**config.mk**
```make
export PLATFORM = asap7
export DESIGN_NAME = hex_ascii_uart_rx
export DESIGN_NICKNAME = d
export VERILOG_FILES = /design/src/rtl/hex_ascii_uart_rx.sv
export SDC_FILE = /design/constraint.sdc
export NUM_CORES = 1
export LEC_CHECK = 0
export BUFFER_PORTS_ARGS = -buffer_cell BUFx2_ASAP7_75t_R
export CAP_MARGIN = 20
export CORE_MARGIN = 0.5
export CORE_UTILIZATION = 60
export CORNER = BC
export CTS_CLUSTER_DIAMETER = 5
export DETAILED_ROUTE_END_ITERATION = 8
export PLACE_DENSITY = 0.91
export SYNTH_ARGS = -nofsm -noshare
export SYNTH_HDL_FRONTEND = slang
export SYNTH_SLANG_ARGS = --single-unit
export TNS_END_PERCENT = 10
```
**constraint.sdc**
```tcl
# times in ps, capacitances in fF
create_clock -name clk -period 240 [get_ports clk]
set_input_delay 24 -clock clk [delete_from_list [all_inputs] [get_ports clk]]
set_output_delay 24 -clock clk [all_outputs]
set_load 1 [all_outputs]
```
**src/rtl/hex_ascii_uart_rx.sv**
```systemverilog
// 8N1 UART receiver feeding an ASCII-hex parser that assembles eight hex
// characters (MS nibble first) into a 32-bit word.
module hex_ascii_uart_rx #(
    parameter int CLKS_PER_BIT = 434
) (
    input  logic        clk,
    input  logic        reset,
    input  logic        uart_rx,
    output logic [31:0] word_out,
    output logic        word_valid,
    output logic        char_err,
    output logic        frame_err,
    output logic [3:0]  char_count
);

    localparam int CNT_W = $clog2(CLKS_PER_BIT);
    localparam logic [CNT_W-1:0] HALF_LAST = CNT_W'(CLKS_PER_BIT / 2 - 1);
    localparam logic [CNT_W-1:0] BIT_LAST  = CNT_W'(CLKS_PER_BIT - 1);

    typedef enum logic [2:0] {
        IDLE      = 3'd0,
        START     = 3'd1,
        DATA      = 3'd2,
        STOP      = 3'd3,
        WAIT_IDLE = 3'd4
    } state_t;

    state_t           state;
    state_t           state_next;
    logic             sync_1;
    logic             sync_2;
    logic [CNT_W-1:0] baud_cnt;
    logic [2:0]       bit_cnt;
    logic [7:0]       shift_reg;
    logic [27:0]      accum;
    logic             baud_done;
    logic             bit_sample;
    logic             byte_ok;
    logic             frame_bad;
    logic [4:0]       dec;

    // Returns {is_hex, nibble}; upper and lower case A-F both accepted.
    function automatic logic [4:0] hex_nibble(input logic [7:0] b);
        logic [4:0] r;
        r = 5'd0;
        if (b >= 8'h30 && b <= 8'h39)
            r = {1'b1, b[3:0]};
        else if ((b >= 8'h41 && b <= 8'h46) || (b >= 8'h61 && b <= 8'h66))
            r = {1'b1, b[3:0] + 4'd9};
        return r;
    endfunction

    function automatic logic is_separator(input logic [7:0] b);
        return (b == 8'h20) || (b == 8'h0D) || (b == 8'h0A);
    endfunction

    always_ff @(posedge clk or negedge reset) begin
        if (!reset) begin
            sync_1 <= 1'b1;
            sync_2 <= 1'b1;
        end else begin
            sync_1 <= uart_rx;
            sync_2 <= sync_1;
        end
    end

    always_ff @(posedge clk or negedge reset) begin
        if (!reset) state <= IDLE;
        else        state <= state_next;
    end

    // START waits half a bit to land on the start-bit midpoint; later states a full bit.
    assign baud_done = (state == START) ? (baud_cnt == HALF_LAST) : (baud_cnt == BIT_LAST);

    always_comb begin
        state_next = state;
        case (state)
            IDLE:      if (!sync_2) state_next = START;
            START:     if (baud_done) state_next = sync_2 ? IDLE : DATA;
            DATA:      if (baud_done && bit_cnt == 3'd7) state_next = STOP;
            STOP:      if (baud_done) state_next = sync_2 ? IDLE : WAIT_IDLE;
            WAIT_IDLE: if (sync_2) state_next = IDLE;
            default:   state_next = IDLE;
        endcase
    end

    always_comb begin
        bit_sample = 1'b0;
        byte_ok    = 1'b0;
        frame_bad  = 1'b0;
        case (state)
            DATA: bit_sample = baud_done;
            STOP: begin
                byte_ok   = baud_done && sync_2;
                frame_bad = baud_done && !sync_2;
            end
            default: ;
        endcase
    end

    always_ff @(posedge clk or negedge reset) begin
        if (!reset) begin
            baud_cnt <= '0;
            bit_cnt  <= 3'd0;
        end else begin
            if (state == IDLE || state == WAIT_IDLE || baud_done)
                baud_cnt <= '0;
            else
                baud_cnt <= baud_cnt + 1'b1;
            if (state == IDLE)
                bit_cnt <= 3'd0;
            else if (bit_sample)
                bit_cnt <= bit_cnt + 3'd1;
        end
    end

    always_ff @(posedge clk) begin
        if (bit_sample) shift_reg <= {sync_2, shift_reg[7:1]};
    end

    assign dec = hex_nibble(shift_reg);

    // Parser acts on the stop-sample edge so results appear the very next cycle.
    always_ff @(posedge clk or negedge reset) begin
        if (!reset) begin
            word_out   <= 32'd0;
            accum      <= 28'd0;
            char_count <= 4'd0;
            word_valid <= 1'b0;
            char_err   <= 1'b0;
            frame_err  <= 1'b0;
        end else begin
            word_valid <= 1'b0;
            char_err   <= 1'b0;
            frame_err  <= frame_bad;
            if (byte_ok) begin
                if (dec[4]) begin
                    if (char_count == 4'd7) begin
                        word_out   <= {accum, dec[3:0]};
                        word_valid <= 1'b1;
                        accum      <= 28'd0;
                        char_count <= 4'd0;
                    end else begin
                        accum      <= {accum[23:0], dec[3:0]};
                        char_count <= char_count + 4'd1;
                    end
                end else begin
                    char_err   <= !is_separator(shift_reg);
                    accum      <= 28'd0;
                    char_count <= 4'd0;
                end
            end
        end
    end

endmodule

```
Word level (Yosys, flattened, before mapping)
Index checks and enable logic that the tools add are counted.
W data, S select, Z words.
- register bits: 92
- input port bits: 3
- add/sub/neg operators: 4
- magnitude comparators: 6
- equal/unequal tests: 16
- multiplexer cells: 26
- reductions and logical operators: 17
- operator list (kind ; number):
    $mux W28 ; 2
    $mux W3 ; 8
    $eq A8 B4 Y1 const B ; 2
    $ge A8 B7 Y1 const B ; 2
    $le A8 B7 Y1 const B ; 2
    $pmux W3 S5 ; 1
    $mux W5 ; 2
    $ne A2 B2 Y1 const B ; 5
    $add A9 B1 Y9 const B ; 1
    $eq A9 B8 Y1 const B ; 1
    $eq A9 B9 Y1 const B ; 1
    $mux W1 ; 9
    $mux W9 ; 1
    $eq A8 B6 Y1 const B ; 1
    $ge A8 B6 Y1 const B ; 1
    $le A8 B6 Y1 const B ; 1
    $mux W4 ; 2
    $eq A3 B2 Y1 const B ; 2
    $eq A3 B3 Y1 const B ; 2
    $logic_and A1 B1 Y1 ; 6
    $logic_or A1 B1 Y1 ; 5
    $reduce_and A5 Y1 ; 1
    $add A4 B1 Y4 const B ; 1
    $add A4 B4 Y4 const B ; 1
    8 further kinds ; 9

Logic depth before layout (Yosys ltp)
Gate-level depths: netlist of run 1.
- word-level depth: 7
- mapped depth: 8

Least setup slack after synthesis of run 1
Ideal clock, no wire load.
- path kind: reg2reg
- start point: reg baud_cnt[1]
- end point: reg word_valid
- library setup time: 14.8 ps
- arrival time: 184.7 ps
- data required time: 225.2 ps
- setup slack: 40.4 ps
- stages on the path, launching flop included: 7
- path through: DFFASRHQNx1 > NAND2x1 > OR5x1 > NOR3x2 > BUFx6f > BUFx6f > AND3x1
- word-level cells in the longest chain between the ends: 5
- elaborated cells on any way between the ends: 6
- those cells by class: eq/ne: 2; mux: 3; reduce/logical: 1
- ends and longest elaborated chain (what ; RTL line ; RTL):
    from (decl) ; 32 ; logic [CNT_W-1:0] baud_cnt;
    from (signal assigned) ; 109 ; baud_cnt <= baud_cnt + 1'b1;
    $eq A9 B9 Y1 / $eq A9 B8 Y1 (equally long branches) ; 73 ; assign baud_done = (state == START) ? (baud_cnt == HALF_LAST) : (baud_cnt == BIT_LAST);
    $mux W1 (*) ; 73 ;
    $logic_and A1 B1 Y1 (*) ; 94 ; byte_ok = baud_done && sync_2;
    $mux W1 (*) ; 91 ; case (state)
    $mux W1 (*) ; 136 ; if (byte_ok) begin
    to (signal assigned) ; 129 ; word_valid <= 1'b0;
    to (signal assigned) ; 133 ; word_valid <= 1'b0;
    to (signal assigned) ; 140 ; word_valid <= 1'b1;
    to (decl) ; 10 ; output logic word_valid,
Every way passes the cells marked *; elsewhere a longest branch is shown, timed or not.
A chain may end at the register's enable or synchronous reset.

Worst setup path in the final report of run 1
- start point: reg shift_reg[2]
- end point: reg accum[2]
- word-level cells in the longest chain between the ends: 7
- elaborated cells on any way between the ends: 15
- those cells by class: add/sub: 1; order compare: 6; mux: 4; reduce/logical: 4
- ends and longest elaborated chain (what ; RTL line ; RTL):
    from (decl) ; 34 ; logic [7:0] shift_reg;
    from (signal assigned) ; 118 ; if (bit_sample) shift_reg <= {sync_2, shift_reg[7:1]};
    $ge A8 B7 Y1 / $le A8 B7 Y1 (equally long branches) ; 48 ; else if ((b >= 8'h41 && b <= 8'h46) || (b >= 8'h61 && b <= 8'h66))
    $logic_and A1 B1 Y1 ; 48 ;
    $logic_or A1 B1 Y1 ; 48 ;
    $mux W5 ; 48 ;
    $mux W5 (*) ; 46 ; if (b >= 8'h30 && b <= 8'h39)
    $mux W28 ; 138 ; if (char_count == 4'd7) begin
    $mux W28 (*) ; 137 ; if (dec[4]) begin
    to (signal assigned) ; 144 ; accum <= {accum[23:0], dec[3:0]};
    to (decl) ; 35 ; logic [27:0] accum;
Marks and branches as above.

==> results.py, run 1 <==
metrics = {
    "run_status": {
        "status": "finished, final reports clean",
    },
    "pwr": {
        "switching_power_uw": 233,
        "switching_share_pct": 33.6,
        "ir_drop_mv": 3.24,
        "power_uw": 693,
        "powerDensity_nw_per_um2": 9500,
        "power_frac_seq_pct": 49.3,
        "clkPwrFrac_pct": 46.7,
        "cellInternalPower_uw": 460,
        "p_leak_nw": 33.7,
        "p_comb_share_pct": 4.0,
    },
    "timing": {
        "fin_crit_sh_pct": 97.4,
        "hold_violations": 0,
        "slew_headroom_pct": 58.4,
        "tightest_slew_ps": 133,
        "maxSlewViolCount": 0,
        "max_freq_mhz": 4280,
        "finClkSkew_ps": 4.99,
        "fin_tns_setup_ps": 0,
        "setup_viol": 0,
        "rsz0062_at_grt": "no",
        "fin_crit_ps": 234,
    },
    "clock_tree": {
        "clock_sinks": 92,
        "cts_tree": "done",
        "cts_root_buf": "BUFx2",
        "clkLatencyLatePin_ps": 50,
        "clk_pin_slew_ps": 33,
        "clockBufferDepth": 2,
        "cts_buffers": 9,
        "htreeDepth": 3,
    },
    "route": {
        "drt-total-wl_um": 985,
        "first_iter_violations": 175,
        "via_per_inst": 6.69,
        "drt-m2-wl_um": 313,
        "route.antenna.remaining_nets": 0,
        "drt-pass1-iter-count": 4,
        "wl_m3_um": 539,
        "wl_m4_um": 106,
        "wl_per_cell_um": 1.63,
        "drc_errors": 0,
        "vias": 4047,
    },
    "placed_design": {
        "gp_congestion": 0.540,
        "numPlacedInstances": 583,
        "place_hpwl_um": 710,
        "portBuffers": 41,
    },
    "synthesis": {
        "ys_top_cells_by_count": "84 x DFFASRHQNx1, 57 x INVx1, 47 x AND3x1",
        "synth_cells": 390,
        "async_reset_ff_share_pct": 91.3,
        "synthDistinctLibCells": 35,
        "synthDominantCellAreaShare_pct": 50.6,
        "synth.area.top_cells": "DFFASRHQNx1 51%, AND3x1 6.5%, AOI21x1 6.3%",
        "yosysSeqAreaShare_pct": 54.3,
        "syn-cell-area_um2": 62.9,
        "ys_ff_latch": 92,
        "avgSynthCellArea_um2": 0.161,
        "synth_ff_type": "DFFASRHQNx1",
        "yosysWarningCount": 1,
        "synth.most_common_cell": "DFFASRHQNx1",
        "yosys.area.top_type": "DFFASRHQNx1",
    },
    "setup_path": {
        "cp.arrival_ps": 270,
        "timing.critical_path.from_type": "flop",
        "slowest_stage": "DFFHQNx2",
        "crit_chain": "NAND3x2, AND5x1, OR2x2, NAND3x1, OAI22x1",
        "cp.required_ps": 276,
        "slowest_delay_ps": 62,
        "cp-end-kind": "flop",
        "critPathMaxFanout": 13,
        "critPathKind": "flop to flop",
        "r2r_slack_ps": 6,
    },
    "layout": {
        "final_nets": 529,
        "reg.largest.list": "word_out x32, accum x28, baud_cnt x9",
        "largest_reg_flops": 32,
        "area_growth_syn_to_layout_pct": 15.9,
        "antenna_cells": 0,
        "largest-register": "word_out",
        "final_cells": 605,
        "drive_gt1_share_pct": 23.2,
    },
    "global_routing": {
        "grt.total_usage_pct": 10.1,
        "grt_pass1_vias": 3678,
        "gr-total-overflow": 0,
        "grt_max_degree": 48,
        "grt_pass1_wl_mm": 1.64,
    },
    "floorplan": {
        "dieArea_um2": 126,
        "initial_core_util_pct": 62.0,
        "die_h_um": 11.2,
        "boundaryPins": 42,
        "fp.dieW_um": 11.2,
        "rows": 37,
        "core_um2": 101,
    },
    "worst_hold_path": {
        "min_path_type": "primary input to flop",
    },
    "flow_run": {
        "max_cap_violations": 0,
    },
}
## critical path: cells and delay by family (launching register included)
kind | cells | cell delay (ps)
flip-flops | 1 | 62
AO/OA/AOI/OAI | 1 | 23
AND/OR/NAND/NOR | 4 | 131
## routing by layer
layer  vias up  GRT usage [%]  share of wire, %
M1        1505              -                 -
M2        2235           22.7                32
M3         275           21.5                55
M4          32           1.81                11
M5           0           3.51               2.6
M6           0              0                 0
M7           -              0                 0
## worst paths after layout
kind / start / cells past startpoint / end
max: shift_reg[2] / 5 / accum[2]
min: uart_rx / 4 / sync_1
max reg2reg: shift_reg[2] / 5 / accum[2]
min reg2reg: sync_1 / 1 / sync_2
max in group asynchronous: reset / 4 / word_out[9]
min in group asynchronous: reset / 3 / word_out[4]
## power groups by stage
| stage | Sequential [mW] | Combinational, mW | Clock [mW] |
|---|---|---|---|
| global route | 0.342 | 0.0302 | 0.341 |
| global placement | 0.353 | 0.0252 | 0 |
| detailed placement | 0.353 | 0.0255 | 0 |
| CTS | 0.341 | 0.0269 | 0.326 |
| floorplan | 0.353 | 0.0131 | 0 |
| finish | 0.341 | 0.0279 | 0.324 |
## per-stage QoR
stage / hold slack (ps) / area, um2 / util [%] / setup WS (ps)
floorplan: -1.79 / 66.6 / - / 40.4
global placement: 25.1 / 70.8 / 69.9 / 15.8
detailed placement: 25.1 / 70.8 / 69.9 / 10.3
CTS: 2.53 / 72.7 / 71.7 / 3.81
global route: 2.45 / 72.9 / 71.9 / 2.21
finish: 6.19 / 72.9 / 71.9 / 6.25
## repair_timing
action                                 in CTS  in global routing
hold buffers                                4                  1
resized for setup                           0                  2
setup buffers                               0                  0
setup endpoints to repair                   0                 25
endpoints found under the hold margin      35                  1
## cell usage in the layout, fill, tap and decap left out, types with 10 or more instances in the layout
cell type,synthesis,routed
AND2x2,11,11
AND3x1,47,47
AO21x1,11,11
AOI21x1,34,34
BUFx2,9,55
BUFx3,6,16
DFFASRHQNx1,84,84
INVx1,57,57
NAND2x1,15,15
NOR2x1,11,11
OA21x2,10,10
OAI22x1,26,26
OR3x1,10,10
TIEHIx1,1,84
## logic make-up after synthesis
group / synth area share [%]
AND/OR/NAND/NOR: 18.5
AO/OA/AOI/OAI: 17.6
other: 0.0695
XOR/XNOR: 1.27
buffers and inverters: 8.25
flip-flops: 54.3
## layout make-up
cell class / instances / area, um2
inverter: 57 / 2.49
sequential: 92 / 34.2
tie: 84 / 3.67
tap: 74 / 2.16
clock buffer: 11 / 1.06
clock inverter: 5 / 0.481
timing repair buffer: 65 / 5.19
multi-input combinational: 217 / 23.7
fill: 473 / 28.5
Note: power is estimated with default switching activity, not from simulation.
==> run 2: changes to the inputs <==
Settings changed: CORE_ASPECT_RATIO from default to 1.25.
==> run 2 against run 1 <==
Effect of this change: sequential power hardly changed; wire length is 2.7% higher; critical path depth stayed put; flip-flop and latch count stayed put; final cell count is 1.7% higher; critical path type unchanged; highest routed layer unchanged.
==> results.py, run 2 (same netlist as run 1, synthesis figures left out) <==
metrics = {
    "floorplan": {
        "rows": 42,
        "die_h_um": 12.4,
        "core_um2": 103,
        "fp.dieW_um": 10.2,
        "boundaryPins": 42,
        "dieArea_um2": 126,
        "initial_core_util_pct": 61.2,
    },
    "timing": {
        "hold_violations": 0,
        "fin_ws_ps": 6.72,
        "finClkSkew_ps": 3.01,
        "setup_viol": 0,
        "tightest_slew_ps": 116,
        "rsz0062_at_grt": "no",
        "fin_tns_setup_ps": 0,
        "fin_crit_sh_pct": 97.2,
        "max_freq_mhz": 4290,
        "fin_crit_ps": 233,
        "slew_headroom_pct": 63.7,
        "maxSlewViolCount": 0,
    },
    "run_status": {
        "status": "finished, final reports clean",
    },
    "layout": {
        "drive_gt1_share_pct": 23.2,
        "final_cell_mix": "84 x DFFASRHQNx1, 84 x TIEHIx1, 57 x INVx1",
        "final_nets": 529,
        "antenna_cells": 0,
        "area_growth_syn_to_layout_pct": 16.6,
        "largest-register": "word_out",
        "reg.largest.list": "word_out x32, accum x28, baud_cnt x9",
        "largest_reg_flops": 32,
    },
    "route": {
        "via_per_inst": 6.58,
        "drt-pass1-iter-count": 4,
        "wl_per_cell_um": 1.65,
        "drt-m2-wl_um": 322,
        "wl_m3_um": 572,
        "first_iter_violations": 91,
        "drt-total-wl_mm": 1.01,
        "vias": 4049,
        "wl_m4_um": 83,
        "route.antenna.remaining_nets": 0,
        "drc_errors": 0,
    },
    "pwr": {
        "powerDensity_nw_per_um2": 9890,
        "ir_drop_mv": 4.40,
        "p_leak_nw": 33.9,
    },
    "clock_tree": {
        "clockBufferDepth": 2,
        "htreeDepth": 3,
        "cts_root_buf": "BUFx4",
        "cts_buffers": 9,
        "clock_sinks": 92,
        "cts_tree": "done",
        "clkLatencyLatePin_ps": 49,
        "clk_pin_slew_ps": 19,
    },
    "global_routing": {
        "grt_max_degree": 63,
        "grt.total_usage_pct": 10.6,
        "grt_pass1_vias": 3716,
        "grt_pass1_wl_mm": 1.69,
        "gr-total-overflow": 0,
    },
    "setup_path": {
        "slowest_stage": "DFFHQNx1",
        "cp.required_ps": 274,
        "crit_chain": "NAND3x2, AND5x1, OR2x2, NAND3x2, OAI22x1",
        "slowest_delay_ps": 62,
        "cp_num_cells": 5,
        "timing.critical_path.from_type": "flop",
        "reg2regPathDepth": 5,
        "critPathKind": "flop to flop",
        "critical_path.top_delay_family": "simple AND/OR/NAND/NOR gates",
        "path_buf_inv": 0,
        "critPathMaxFanout": 26,
        "cpMostUsedCell": "NAND3x2",
        "cp.arrival_ps": 267,
        "cp-end-kind": "flop",
    },
    "placed_design": {
        "portBuffers": 41,
        "place_hpwl_um": 727,
        "dp_slack_ps": 11.1,
        "gp_congestion": 0.527,
    },
    "worst_hold_path": {
        "min_path_type": "primary input to async pin",
    },
    "flow_run": {
        "max_cap_violations": 0,
    },
}
## run 2: metal layers
layer | share of wire, % | global-route usage [%]
M2 | 32 | 22.8
M3 | 57 | 22.8
M4 | 8.2 | 2.35
M5 | 3.4 | 3.92
M6 | 0 | 0
M7 | 0 | 0
## run 2: worst min-delay path: cells and delay by family
kind	cells	cell delay, ps
buf+inv	4	50
## run 2: final cells by class
cell class                 instances  area, um2
sequential                        92       34.2
fill                             517       29.5
multi-input combinational        216       23.5
timing repair buffer              66       5.31
tie                               84       3.67
inverter                          57       2.49
tap                               84       2.45
clock buffer                      13       1.53
clock inverter                     3      0.219
## run 2: report_power, final
| part | switching [mW] | internal, mW | total [mW] |
|---|---|---|---|
| registers | 0.000335 | 0.341 | 0.341 |
| logic | 0.0248 | 0.00424 | 0.0290 |
| clock network | 0.192 | 0.163 | 0.355 |
## run 2: final timing paths
path                              start      endpoint  slack (ps)
hold / removal                    reset        sync_2           3
setup reg to reg           shift_reg[1]      accum[3]           7
min in group clk                uart_rx        sync_1           8
hold reg to reg                  sync_1        sync_2          31
setup / recovery           shift_reg[1]      accum[3]           7
max in group asynchronous         reset  word_out[23]         177
## run 2: stage by stage
stage / power (mW) / std cells / util (%) / hold slack (ps) / area (um2)
2_1_floorplan: 0.366 / 473 / - / -1.79 / 66.6
3_3_place_gp: 0.379 / 592 / 69.1 / 25.1 / 71.1
3_5_place_dp: 0.379 / 592 / 69.1 / 25.2 / 71.1
4_1_cts: 0.726 / 615 / 71.3 / 2.55 / 73.4
5_1_grt: 0.747 / 615 / 71.3 / 1.72 / 73.4
6_report: 0.725 / 615 / 71.3 / 3.32 / 73.4
## run 2: what timing repair did
action | in CTS | in global routing
hold buffers | 7 | 0
setup buffers | 0 | 0
setup endpoints to repair | 0 | 1
hold endpoints to repair | 23 | 0
gates resized for setup | 0 | 1
